`src/rtl/mbus_master_if.sv`:
```
// Command/link bundle for mbus_master.
// master modport: the mbus_master side. slave modport: the environment side
// (command issuer, payload source RAM, link transmit/receive buffers and the
// response RAM).
//   cmd_*          command request and fields, sampled when the master is idle
//   src_*          payload source RAM read port, 1-cycle read latency
//   tx_buf_*       link transmit buffer write port
//   tx_data_len    frame length in bytes
//   tx_start       frame send pulse
//   rx_*           link receive pulses, CRC result and receive buffer read port
//   rsp_*          response data RAM write port
//   busy/done      command in flight / completion pulse
//   status         completion code, held until the next accepted command
interface mbus_master_if;
  logic        cmd_start;
  logic [7:0]  cmd_mode;
  logic [2:0]  cmd_rack;
  logic [3:0]  cmd_slot;
  logic [23:0] cmd_addr;
  logic [10:0] cmd_len;
  logic        src_rden;
  logic [10:0] src_raddr;
  logic [7:0]  src_rdata;
  logic        tx_buf_wren;
  logic [10:0] tx_buf_waddr;
  logic [7:0]  tx_buf_wdata;
  logic [10:0] tx_data_len;
  logic        tx_start;
  logic        rx_start;
  logic        rx_done;
  logic [1:0]  rx_crc_rslt;
  logic        rx_buf_rden;
  logic [10:0] rx_buf_raddr;
  logic [7:0]  rx_buf_rdata;
  logic        rsp_wren;
  logic [10:0] rsp_waddr;
  logic [7:0]  rsp_wdata;
  logic        busy;
  logic        done;
  logic [2:0]  status;

  modport master (
    input  cmd_start, cmd_mode, cmd_rack, cmd_slot, cmd_addr, cmd_len,
    input  src_rdata, rx_start, rx_done, rx_crc_rslt, rx_buf_rdata,
    output src_rden, src_raddr,
    output tx_buf_wren, tx_buf_waddr, tx_buf_wdata, tx_data_len, tx_start,
    output rx_buf_rden, rx_buf_raddr,
    output rsp_wren, rsp_waddr, rsp_wdata,
    output busy, done, status
  );

  modport slave (
    output cmd_start, cmd_mode, cmd_rack, cmd_slot, cmd_addr, cmd_len,
    output src_rdata, rx_start, rx_done, rx_crc_rslt, rx_buf_rdata,
    input  src_rden, src_raddr,
    input  tx_buf_wren, tx_buf_waddr, tx_buf_wdata, tx_data_len, tx_start,
    input  rx_buf_rden, rx_buf_raddr,
    input  rsp_wren, rsp_waddr, rsp_wdata,
    input  busy, done, status
  );
endinterface

```
`src/rtl/mbus_master.sv`:
```
// Card-bus command master. Builds a 5-byte header plus optional write
// payload in the link transmit buffer, kicks the frame, waits for the reply
// (with timeout), validates the reply header and copies read data into the
// response RAM.
// Ports:
//   clk    system clock, rising edge
//   reset  asynchronous active-low reset
//   bus    mbus_master_if.master (command, RAM ports, link, busy/done/status)
module mbus_master #(
  parameter int unsigned TIMEOUT_CYC = 20000
) (
  input  logic               clk,
  input  logic               reset,
  mbus_master_if.master      bus
);

  localparam int unsigned TW = $clog2(TIMEOUT_CYC + 1);

  typedef enum logic [2:0] {
    IDLE, HDR, PLD, KICK, WAIT, RHDR, RDAT, FIN
  } state_t;

  typedef enum logic [2:0] {
    ST_OK      = 3'd0,
    ST_TIMEOUT = 3'd1,
    ST_CRC     = 3'd2,
    ST_HDR     = 3'd3,
    ST_LEN     = 3'd4
  } status_t;

  state_t        state_q, state_d;
  status_t       status_q, status_d;
  logic [10:0]   cnt_q, cnt_d;
  logic [TW-1:0] tmr_q, tmr_d;
  logic [10:0]   txlen_q, txlen_d;
  logic [7:0]    mode_q;
  logic [2:0]    rack_q;
  logic [3:0]    slot_q;
  logic [23:0]   addr_q;
  logic [10:0]   len_q;
  logic          ld_cmd;
  logic [7:0]    hdr_byte;
  logic          is_wr;
  logic [10:0]   n_rx;

  assign is_wr = mode_q[0];
  assign n_rx  = is_wr ? '0 : len_q;

  always_comb begin
    case (cnt_q[2:0])
      3'd0:    hdr_byte = {1'b0, rack_q, slot_q};
      3'd1:    hdr_byte = mode_q;
      3'd2:    hdr_byte = addr_q[23:16];
      3'd3:    hdr_byte = addr_q[15:8];
      default: hdr_byte = addr_q[7:0];
    endcase
  end

  always_comb begin
    state_d  = state_q;
    status_d = status_q;
    cnt_d    = cnt_q;
    tmr_d    = tmr_q;
    txlen_d  = txlen_q;
    ld_cmd   = 1'b0;

    bus.src_rden     = 1'b0;
    bus.src_raddr    = '0;
    bus.tx_buf_wren  = 1'b0;
    bus.tx_buf_waddr = '0;
    bus.tx_buf_wdata = '0;
    bus.tx_start     = 1'b0;
    bus.rx_buf_rden  = 1'b0;
    bus.rx_buf_raddr = '0;
    bus.rsp_wren     = 1'b0;
    bus.rsp_waddr    = '0;
    bus.rsp_wdata    = '0;

    case (state_q)
      IDLE: begin
        if (bus.cmd_start) begin
          ld_cmd = 1'b1;
          cnt_d  = '0;
          if (bus.cmd_len > 11'd2042) begin
            status_d = ST_LEN;
            state_d  = FIN;
          end else begin
            status_d = ST_OK;
            txlen_d  = bus.cmd_mode[0] ? 11'd5 + bus.cmd_len : 11'd5;
            state_d  = HDR;
          end
        end
      end

      HDR: begin
        bus.tx_buf_wren  = 1'b1;
        bus.tx_buf_waddr = cnt_q;
        bus.tx_buf_wdata = hdr_byte;
        if (cnt_q == 11'd4) begin
          cnt_d = '0;
          if (is_wr && len_q != '0) begin
            // First payload read overlaps the last header write so the
            // payload writes follow the header without a bubble.
            bus.src_rden = 1'b1;
            state_d      = PLD;
          end else begin
            state_d = KICK;
          end
        end else begin
          cnt_d = cnt_q + 11'd1;
        end
      end

      // Write byte cnt (read last cycle) while reading byte cnt+1.
      PLD: begin
        bus.tx_buf_wren  = 1'b1;
        bus.tx_buf_waddr = 11'd5 + cnt_q;
        bus.tx_buf_wdata = bus.src_rdata;
        if (cnt_q + 11'd1 < len_q) begin
          bus.src_rden  = 1'b1;
          bus.src_raddr = cnt_q + 11'd1;
          cnt_d         = cnt_q + 11'd1;
        end else begin
          state_d = KICK;
        end
      end

      // tmr_q holds the number of cycles elapsed since tx_start.
      KICK: begin
        bus.tx_start = 1'b1;
        tmr_d        = TW'(1);
        state_d      = WAIT;
      end

      WAIT: begin
        tmr_d = tmr_q + TW'(1);
        if (bus.rx_done) begin
          if (bus.rx_crc_rslt == 2'b01) begin
            cnt_d   = '0;
            state_d = RHDR;
          end else begin
            status_d = ST_CRC;
            state_d  = FIN;
          end
        end else if (tmr_q == TW'(TIMEOUT_CYC - 1)) begin
          status_d = ST_TIMEOUT;
          state_d  = FIN;
        end
      end

      // Reads addr 0 and 1; each header byte is checked the cycle after its read.
      RHDR: begin
        case (cnt_q[1:0])
          2'd0: begin
            bus.rx_buf_rden  = 1'b1;
            bus.rx_buf_raddr = 11'd0;
            cnt_d            = 11'd1;
          end
          2'd1: begin
            bus.rx_buf_rden  = 1'b1;
            bus.rx_buf_raddr = 11'd1;
            if (bus.rx_buf_rdata != {1'b1, rack_q, slot_q}) begin
              status_d = ST_HDR;
              state_d  = FIN;
            end else begin
              cnt_d = 11'd2;
            end
          end
          default: begin
            if (bus.rx_buf_rdata != mode_q) begin
              status_d = ST_HDR;
              state_d  = FIN;
            end else if (n_rx != '0) begin
              bus.rx_buf_rden  = 1'b1;
              bus.rx_buf_raddr = 11'd2;
              cnt_d            = '0;
              state_d          = RDAT;
            end else begin
              state_d = FIN;
            end
          end
        endcase
      end

      RDAT: begin
        bus.rsp_wren  = 1'b1;
        bus.rsp_waddr = cnt_q;
        bus.rsp_wdata = bus.rx_buf_rdata;
        if (cnt_q + 11'd1 < n_rx) begin
          bus.rx_buf_rden  = 1'b1;
          bus.rx_buf_raddr = cnt_q + 11'd3;
          cnt_d            = cnt_q + 11'd1;
        end else begin
          state_d = FIN;
        end
      end

      FIN: begin
        state_d = IDLE;
      end

      default: state_d = IDLE;
    endcase
  end

  always_ff @(posedge clk or negedge reset) begin
    if (!reset) begin
      state_q  <= IDLE;
      status_q <= ST_OK;
      cnt_q    <= '0;
      tmr_q    <= '0;
      txlen_q  <= '0;
      mode_q   <= '0;
      rack_q   <= '0;
      slot_q   <= '0;
      addr_q   <= '0;
      len_q    <= '0;
    end else begin
      state_q  <= state_d;
      status_q <= status_d;
      cnt_q    <= cnt_d;
      tmr_q    <= tmr_d;
      txlen_q  <= txlen_d;
      if (ld_cmd) begin
        mode_q <= bus.cmd_mode;
        rack_q <= bus.cmd_rack;
        slot_q <= bus.cmd_slot;
        addr_q <= bus.cmd_addr;
        len_q  <= bus.cmd_len;
      end
    end
  end

  assign bus.busy        = (state_q != IDLE) && (state_q != FIN);
  assign bus.done        = (state_q == FIN);
  assign bus.status      = status_q;
  assign bus.tx_data_len = txlen_q;

endmodule

```
`src/flat_wrapper.sv`:
```
// flat-port wrapper written by rule: the top's interface ports become plain ports
module mbus_master_flat 
#(
  parameter int unsigned TIMEOUT_CYC = 20000
)
  (clk, reset, bus_cmd_start, bus_cmd_mode, bus_cmd_rack, bus_cmd_slot, bus_cmd_addr, bus_cmd_len, bus_src_rdata, bus_rx_start, bus_rx_done, bus_rx_crc_rslt, bus_rx_buf_rdata, bus_src_rden, bus_src_raddr, bus_tx_buf_wren, bus_tx_buf_waddr, bus_tx_buf_wdata, bus_tx_data_len, bus_tx_start, bus_rx_buf_rden, bus_rx_buf_raddr, bus_rsp_wren, bus_rsp_waddr, bus_rsp_wdata, bus_busy, bus_done, bus_status);
  mbus_master_if bus_i ();
  input  logic clk;
  input  logic reset;
  input wire logic [$bits(bus_i.cmd_start)-1:0] bus_cmd_start;
  input wire logic [$bits(bus_i.cmd_mode)-1:0] bus_cmd_mode;
  input wire logic [$bits(bus_i.cmd_rack)-1:0] bus_cmd_rack;
  input wire logic [$bits(bus_i.cmd_slot)-1:0] bus_cmd_slot;
  input wire logic [$bits(bus_i.cmd_addr)-1:0] bus_cmd_addr;
  input wire logic [$bits(bus_i.cmd_len)-1:0] bus_cmd_len;
  input wire logic [$bits(bus_i.src_rdata)-1:0] bus_src_rdata;
  input wire logic [$bits(bus_i.rx_start)-1:0] bus_rx_start;
  input wire logic [$bits(bus_i.rx_done)-1:0] bus_rx_done;
  input wire logic [$bits(bus_i.rx_crc_rslt)-1:0] bus_rx_crc_rslt;
  input wire logic [$bits(bus_i.rx_buf_rdata)-1:0] bus_rx_buf_rdata;
  output wire logic [$bits(bus_i.src_rden)-1:0] bus_src_rden;
  output wire logic [$bits(bus_i.src_raddr)-1:0] bus_src_raddr;
  output wire logic [$bits(bus_i.tx_buf_wren)-1:0] bus_tx_buf_wren;
  output wire logic [$bits(bus_i.tx_buf_waddr)-1:0] bus_tx_buf_waddr;
  output wire logic [$bits(bus_i.tx_buf_wdata)-1:0] bus_tx_buf_wdata;
  output wire logic [$bits(bus_i.tx_data_len)-1:0] bus_tx_data_len;
  output wire logic [$bits(bus_i.tx_start)-1:0] bus_tx_start;
  output wire logic [$bits(bus_i.rx_buf_rden)-1:0] bus_rx_buf_rden;
  output wire logic [$bits(bus_i.rx_buf_raddr)-1:0] bus_rx_buf_raddr;
  output wire logic [$bits(bus_i.rsp_wren)-1:0] bus_rsp_wren;
  output wire logic [$bits(bus_i.rsp_waddr)-1:0] bus_rsp_waddr;
  output wire logic [$bits(bus_i.rsp_wdata)-1:0] bus_rsp_wdata;
  output wire logic [$bits(bus_i.busy)-1:0] bus_busy;
  output wire logic [$bits(bus_i.done)-1:0] bus_done;
  output wire logic [$bits(bus_i.status)-1:0] bus_status;
  assign bus_i.cmd_start = bus_cmd_start;
  assign bus_i.cmd_mode = bus_cmd_mode;
  assign bus_i.cmd_rack = bus_cmd_rack;
  assign bus_i.cmd_slot = bus_cmd_slot;
  assign bus_i.cmd_addr = bus_cmd_addr;
  assign bus_i.cmd_len = bus_cmd_len;
  assign bus_i.src_rdata = bus_src_rdata;
  assign bus_i.rx_start = bus_rx_start;
  assign bus_i.rx_done = bus_rx_done;
  assign bus_i.rx_crc_rslt = bus_rx_crc_rslt;
  assign bus_i.rx_buf_rdata = bus_rx_buf_rdata;
  assign bus_src_rden = bus_i.src_rden;
  assign bus_src_raddr = bus_i.src_raddr;
  assign bus_tx_buf_wren = bus_i.tx_buf_wren;
  assign bus_tx_buf_waddr = bus_i.tx_buf_waddr;
  assign bus_tx_buf_wdata = bus_i.tx_buf_wdata;
  assign bus_tx_data_len = bus_i.tx_data_len;
  assign bus_tx_start = bus_i.tx_start;
  assign bus_rx_buf_rden = bus_i.rx_buf_rden;
  assign bus_rx_buf_raddr = bus_i.rx_buf_raddr;
  assign bus_rsp_wren = bus_i.rsp_wren;
  assign bus_rsp_waddr = bus_i.rsp_waddr;
  assign bus_rsp_wdata = bus_i.rsp_wdata;
  assign bus_busy = bus_i.busy;
  assign bus_done = bus_i.done;
  assign bus_status = bus_i.status;
  mbus_master #(.TIMEOUT_CYC(TIMEOUT_CYC)) u_core (.clk(clk), .reset(reset), .bus(bus_i));
endmodule
```
`config.mk`:
```
export PLATFORM = asap7
export DESIGN_NAME = mbus_master_flat
export DESIGN_NICKNAME = d
export VERILOG_FILES = /design/src/rtl/mbus_master_if.sv /design/src/rtl/mbus_master.sv /design/src/flat_wrapper.sv
export SDC_FILE = /design/constraint.sdc
export NUM_CORES = 1
export LEC_CHECK = 0
export BUFFER_PORTS_ARGS = -buffer_cell BUFx2_ASAP7_75t_R
export CORE_MARGIN = 2
export CORE_UTILIZATION = 50
export CORNER = WC
export DETAILED_ROUTE_END_ITERATION = 10
export PLACE_DENSITY = 0.74
export SYNTH_ARGS = -nofsm -noshare
export SYNTH_HDL_FRONTEND = slang
export SYNTH_SLANG_ARGS = --single-unit
```
`constraint.sdc`:
```
# times in ps, capacitances in fF
create_clock -name clk -period 730 [get_ports clk]
set_input_delay 109.5 -clock clk [delete_from_list [all_inputs] [get_ports clk]]
set_output_delay 109.5 -clock clk [all_outputs]
set_load 0.5 [all_outputs]
```
==> results.cfg, run 1 <==
[critical_path]
cp_max_fo = 10
worstSetupStartpointType = flip-flop
arrival_ps = 709
slowest_delay_ps = 101
critPathCaptureType = primary output
critPathBufInv = 2
critPathKind = flip-flop to primary output
critPathRequiredTime_ps = 621
crit_chain = BUFx2 -> OR4x1 -> OR2x2 -> NAND3x1 -> AO31x2 -> AO32x1 -> AO31x2 -> AO21x1 -> OAI22x1 -> AO22x2 -> BUFx3
r2r_slack_ps = 17
worst_path_max_delay_cell = DFFASRHQNx1
cp_common_cell = AO31x2
cp_top_family = compound AO/OA/AOI/OAI gates

[yosys]
syn_area_per_cell_sq_um = 0.127
async_flop_share = 1.00
synthFlopType = DFFASRHQNx1
yosys_warnings = 1
syn_area_sq_um = 106
synth_seq_cells = 93
yosysUniqueCellTypes = 46
synth-seq-area-share = 0.332
synthCells = 838

[timing]
finalWorstSetupSlack_ps = -88.7
max_slew_margin = 0.358
period_needed_ps = 819
post-route-period-util = 1.12
setup_viol = 27
final_max_slew_viol_count = 0
hold_viol_final = 0
rsz0062_at_grt = true
skew_ps = 7.89
tns_ps = -1940
fmax_ghz = 1.22
worstMarginPinSlew_ps = 206

[cells_and_area]
fin_util = 0.614
drive_above_1_share = 0.370
seq_area_sq_um = 35.3
final_cell_area_sq_um = 128
nets = 1160
syn_to_final_growth_pct = 20.0
multi_input_area_sq_um = 62.3
fillers = 1184
diodes = 0

[drt]
drc = 0
dr.first_iter.drc_count = 271
post_drt_via_cell_ratio = 7.38
drtAntennaViolNets = 0
drt-total-wl_um = 2740
drt-wirelength-per-cell_um = 2.29
vias = 8837
first_pass_iters = 4

[place]
globalplace.congestion = 0.584
place_ws_ps = 6.77
hpwl_um = 2130
place_area_sq_um = 123
portBuffers = 152

[clock_tree]
root_buffer = BUFx4
cts.clk_slew.worst_paths_ps = 48
clock_latency_ps = 100
clockBufferDepth = 2
cts_buffers = 9
cts_hold_buf = 0
htree_levels = 3
cts_sinks = 93
cts_tree = done

[floorplanning]
rows = 53
start_util = 0.511
boundaryPins = 154
die_y_um = 18.6
die_x_um = 18.6
fp.dieArea_sq_um = 345
coreArea_sq_um = 208

[power_and_ir_drop]
power_switching_w = 0.000325
clkPwrFrac = 0.100
power_density_nw_per_um2 = 6010
peakVddDrop_mv = 2.01
switching_share = 0.424
power_frac_seq = 0.298
leakagePower_nw = 1460
combPwrFrac = 0.602
power_w = 0.000766
p_int_w = 0.000440

[global_routing]
grt_pass1_wl_um = 4220
grt_max_degree = 60
grt_pass1_vias = 8105
grt-ovfl-total = 0
grt_use_total = 0.0941

[job]
cap_violations = 0

[outcome]
violations = negative setup slack
outcome = finished, violations left

[worst_hold_path]
worstHoldPathType = primary input to flip-flop
## flip-flops by register name, summed over array words and instances, names as in the netlist
signal and cells:
u_core.addr_q 24, u_core.bus.status 3, u_core.bus.tx_data_len 11, u_core.cnt_q 11
u_core.len_q 11, u_core.mode_q 8, u_core.rack_q 3, u_core.slot_q 4
u_core.state_q 3, u_core.tmr_q 15
## per-stage QoR
stage	hold WS (ps)	cells
after floorplan	80.9	930
after global placement	83.5	1163
after detailed placement	85.0	1163
after CTS	30.0	1190
after global routing	25.4	1198
final	31.3	1198
## path summary, 6_finish.rpt
kind / depth (start not counted) / to / from
min: 2 / u_core.slot_q[1] / bus_cmd_slot[1]
max reg2reg: 13 / u_core.state_q[1] / u_core.cnt_q[4]
min reg2reg: 1 / u_core.bus.tx_data_len[0] / u_core.bus.tx_data_len[0]
max in group asynchronous: 2 / u_core.addr_q[0] / reset
min in group asynchronous: 1 / u_core.cnt_q[7] / reset
max: 11 / bus_rx_buf_raddr[1] / u_core.cnt_q[4]
## worst register-to-register path, stage by stage (launching register included)
cell and delay (ps):
DFFASRHQNx1 101, BUFx2 58, OR4x1 85, OR3x1 65, AND2x2 48, XNOR2x2 48
AND3x1 43, OAI21x1 26, BUFx3 37, BUFx2 31, BUFx2 28, AO21x2 46
OR3x1 50, AOI21x1 19
## power by group through the flow
stage / Sequential [W] / Clock (W) / Combinational [W]
after floorplan: 0.000216 / 0 / 0.000383
after global placement: 0.000232 / 0 / 0.000439
after detailed placement: 0.000232 / 0 / 0.000443
after CTS: 0.000229 / 0.0000766 / 0.000453
after global routing: 0.000232 / 0.0000801 / 0.000483
final: 0.000229 / 0.0000767 / 0.000461
## repair_timing
item | in CTS | in global routing
gates cloned | 1 | 1
setup buffers | 10 | 7
endpoints found under the setup margin | 28 | 43
endpoints found under the hold margin | 0 | 0
pin swaps | 15 | 11
resized for setup | 37 | 8
## per-layer routing
metal | wire [um] | track usage
M7 | 0 | 0
M6 | 0 | 0
M5 | 141 | 0.0340
M4 | 342 | 0.0343
M3 | 1350 | 0.193
M2 | 909 | 0.198
## cell type report
cell class	instances	share of cell area
clock buffer	11	0.0104
clock inverter	5	0.00766
inverter	78	0.0269
multi-input combinational	593	0.489
sequential	93	0.276
tap	106	0.0242
tie	93	0.0319
timing repair buffer	219	0.134
## cell families (layout without fill, tap and decap cells)
kind of cell               Yosys count  in the layout  synth area share
xor gates and xnor gates            34             34            0.0514
buffers and inverters              151            313            0.0852
AOI/OAI and AO/OA                  240            240             0.251
DFF                                 93             93             0.332
other                                1             93          0.000411
and+or+nand+nor                    318            318             0.279
adders and majority gates            1              1           0.00123
## Yosys cell counts (2+ instances only)
cell	count	area, sq um
AO221x1	11	1.60
NOR2x1	72	6.30
OA22x2	2	0.292
OR2x2	16	1.40
OR5x1	6	0.700
AND4x1	17	1.74
XNOR2x2	27	4.33
AO211x2	2	0.467
AO22x1	3	0.394
BUFx2	63	4.59
NAND3x1	3	0.481
NAND2x1	45	3.94
OR4x1	9	0.919
XOR2x2	6	0.962
AND5x1	4	0.467
INVx1	78	3.41
OAI21x1	26	3.03
OA31x2	3	0.656
NOR2x2	2	0.292
DFFASRHQNx1	93	35.3
AND2x2	49	4.29
OA21x2	24	2.45
AOI21x1	15	1.75
OA211x2	19	2.22
BUFx3	7	0.612
BUFx6f	3	0.437
NOR3x1	4	0.642
AND3x1	43	3.76
AO32x1	21	2.45
AO21x1	100	8.75
AO31x2	6	1.40
OAI22x1	2	0.292
OR3x1	44	3.85
## placed cells by master, fill, tap and decap left out, drive strengths merged, types with 9 or more instances in the layout
master / instances
AND2: 50
AND3: 43
AND4: 17
AO21: 101
AO221: 11
AO32: 21
AOI21: 15
BUF: 230
DFFASRHQN: 93
INV: 81
NAND2: 46
NOR2: 74
OA21: 24
OA211: 19
OAI21: 26
OR2: 16
OR3: 44
OR4: 9
TIEHI: 93
XNOR2: 28
(Power assumes the default switching activity.)
==> inputs of run 2 (changes only) <==
--- a/config.mk
+++ b/config.mk
@@ -6,11 +6,12 @@
 export NUM_CORES = 1
 export LEC_CHECK = 0
 export BUFFER_PORTS_ARGS = -buffer_cell BUFx2_ASAP7_75t_R
-export CORE_MARGIN = 2
+export CORE_MARGIN = 1.5
 export CORE_UTILIZATION = 50
 export CORNER = WC
 export DETAILED_ROUTE_END_ITERATION = 10
 export PLACE_DENSITY = 0.74
+export SETUP_SLACK_MARGIN = 20.0
 export SYNTH_ARGS = -nofsm -noshare
 export SYNTH_HDL_FRONTEND = slang
 export SYNTH_SLANG_ARGS = --single-unit
==> run 2 against run 1 <==
  * The flow still finishes with violations (negative setup slack)
  * Worst setup slack lost 7.8 ps
  * Sequential share of layout area shrank 0.21 points
  * Combinational power grew 2%
  * Clock power shrank 2.9%
  * Count of clock-buffer cells in the layout grew 1
  * Wire length shrank 1.8%
  * Critical path depth is the same
  * Global-route usage grew 0.89 points
  * Maximum frequency shrank 0.95%
  * Final cell count grew 0.58%
  * Non-clock buffer count grew 7
  * Register-to-register slack gained 5 ps
  * Largest power group unchanged
==> results.cfg, run 2 (same netlist as run 1, synthesis figures left out) <==
[cells_and_area]
largest_register = u_core.addr_q
top_regs = u_core.addr_q x24, u_core.tmr_q x15
diodes = 0
final_cell_mix = 173 x BUFx2, 100 x AO21x1, 93 x DFFASRHQNx1, 93 x TIEHIx1, 77 x INVx1
fillers = 1201
nets = 1167
syn_to_final_growth_pct = 21.0
fin_util = 0.619
drive_above_1_share = 0.375
largest_reg_flops = 24
final_common_cell = BUFx2

[floorplanning]
coreArea_sq_um = 208
boundaryPins = 154
fp.dieArea_sq_um = 309
rows = 53
die_y_um = 17.6
die_x_um = 17.6
start_util = 0.511

[critical_path]
arrival_ps = 717
r2r_cells = 11
critPathKind = flip-flop to primary output
worstSetupStartpointType = flip-flop
worst_path_max_delay_cell = DFFASRHQNx1
cp_common_cell = AO21x1
critPathRequiredTime_ps = 621
slowest_delay_ps = 113
cp_max_fo = 7
worstReg2RegEnd = u_core.cnt_q[3]
r2r_slack_ps = 22
r2r_start = u_core.cnt_q[1]
crit_chain = OR5x2 -> BUFx2 -> OAI21x1 -> AO32x1 -> AO21x1 -> AO211x2 -> AO31x2 -> AO21x1 -> OAI22x1 -> AO22x2 -> BUFx3
critPathCaptureType = primary output
critPathLaunch = u_core.cnt_q[1]

[timing]
hold_viol_final = 0
fmax_ghz = 1.21
period_needed_ps = 827
rsz0062_at_grt = true
finalWorstSetupSlack_ps = -96.6
setup_viol = 25
skew_ps = 7.39
tns_ps = -2103
post-route-period-util = 1.13
final_max_slew_viol_count = 0
worstMarginPinSlew_ps = 272
max_slew_margin = 0.149

[drt]
first_pass_iters = 4
drc = 0
drtAntennaViolNets = 0
post_drt_via_cell_ratio = 7.28
drt-total-wl_um = 2690
drt-wirelength-per-cell_um = 2.23
dr.first_iter.drc_count = 286
vias = 8770

[clock_tree]
root_buffer = BUFx4
cts_tree = done
cts_hold_buf = 0
clockBufferDepth = 2
cts_buffers = 9
htree_levels = 3
cts_sinks = 93
clock_latency_ps = 100
cts.clk_slew.worst_paths_ps = 45

[power_and_ir_drop]
peakVddDrop_mv = 1.83
power_density_nw_per_um2 = 6030
leakagePower_nw = 1490
power_w = 0.000775

[place]
portBuffers = 152
place_ws_ps = -10.6
globalplace.congestion = 0.597
hpwl_um = 2060

[worst_hold_path]
hold-path-endpoint = u_core.addr_q[14]
worstHoldPathType = primary input to flip-flop
hold_path.startpoint = bus_cmd_addr[14]
hold_depth = 2

[outcome]
outcome = finished, violations left
violations = negative setup slack

[global_routing]
grt_pass1_wl_um = 4080
grt-ovfl-total = 0
grt_max_degree = 85
grt_pass1_vias = 8071
grt_use_total = 0.103

[job]
cap_violations = 0
run 2: how the worst max path moves through the flow:
stage / to / depth (start not counted) / slack, ps
final: bus_rx_buf_raddr[1] / 11 / -97
after global routing: bus_rx_buf_raddr[10] / 10 / -112
after CTS: bus_rx_buf_raddr[1] / 11 / -91
after detailed placement: bus_rx_buf_raddr[1] / 12 / -11
after global placement: bus_rx_buf_raddr[1] / 11 / -5
after floorplan: bus_rx_buf_raddr[10] / 10 / 29
run 2: worst max-delay path: cells and delay by family, from the launching register on:
family | cells | cell delay [ps]
and+or+nand+nor | 1 | 113
buffers and inverters | 2 | 73
DFF | 1 | 113
AOI/OAI and AO/OA | 8 | 317
run 2: where the power goes:
group	leakage, nW	switching [W]	total, W	internal [W]
combinational	1250	0.000228	0.000472	0.000243
clock	31.7	0.0000444	0.0000745	0.0000301
sequential	207	0.0000533	0.000229	0.000175
total	1490	0.000326	0.000775	0.000448
run 2: through the flow:
| stage | hold slack (ps) | cells | area, sq um |
|---|---|---|---|
| global placement | 83.6 | 1163 | 123 |
| global route | 24.5 | 1205 | 129 |
| floorplan | 80.9 | 930 | 110 |
| detailed placement | 85.0 | 1163 | 123 |
| finish | 32.1 | 1205 | 129 |
| CTS | 30.6 | 1192 | 127 |
run 2: area by class of cell:
class | count | area, sq um | area share
sequential | 93 | 35.3 | 0.274
timing repair buffer | 226 | 18.2 | 0.142
clock buffer | 12 | 1.37 | 0.0107
multi-input combinational | 593 | 62.5 | 0.486
inverter | 78 | 3.43 | 0.0266
clock inverter | 4 | 0.685 | 0.00533
tap | 106 | 3.09 | 0.0240
tie | 93 | 4.07 | 0.0316
run 2: metal layers:
layer	routed length, um	GRT usage	vias to the layer above	share of wire
M6	0	0	0	0
M2	886	0.221	4674	0.33
M4	354	0.0382	122	0.13
M7	0	0	-	0
M3	1330	0.211	663	0.49
M5	120	0.0326	0	0.045
M1	-	-	3311	-
run 2: what timing repair did:
action | in CTS | in global routing
gates resized for setup | 53 | 16
cloned | 1 | 1
setup buffers | 12 | 12
pin swaps | 20 | 27
setup endpoints to repair | 33 | 29
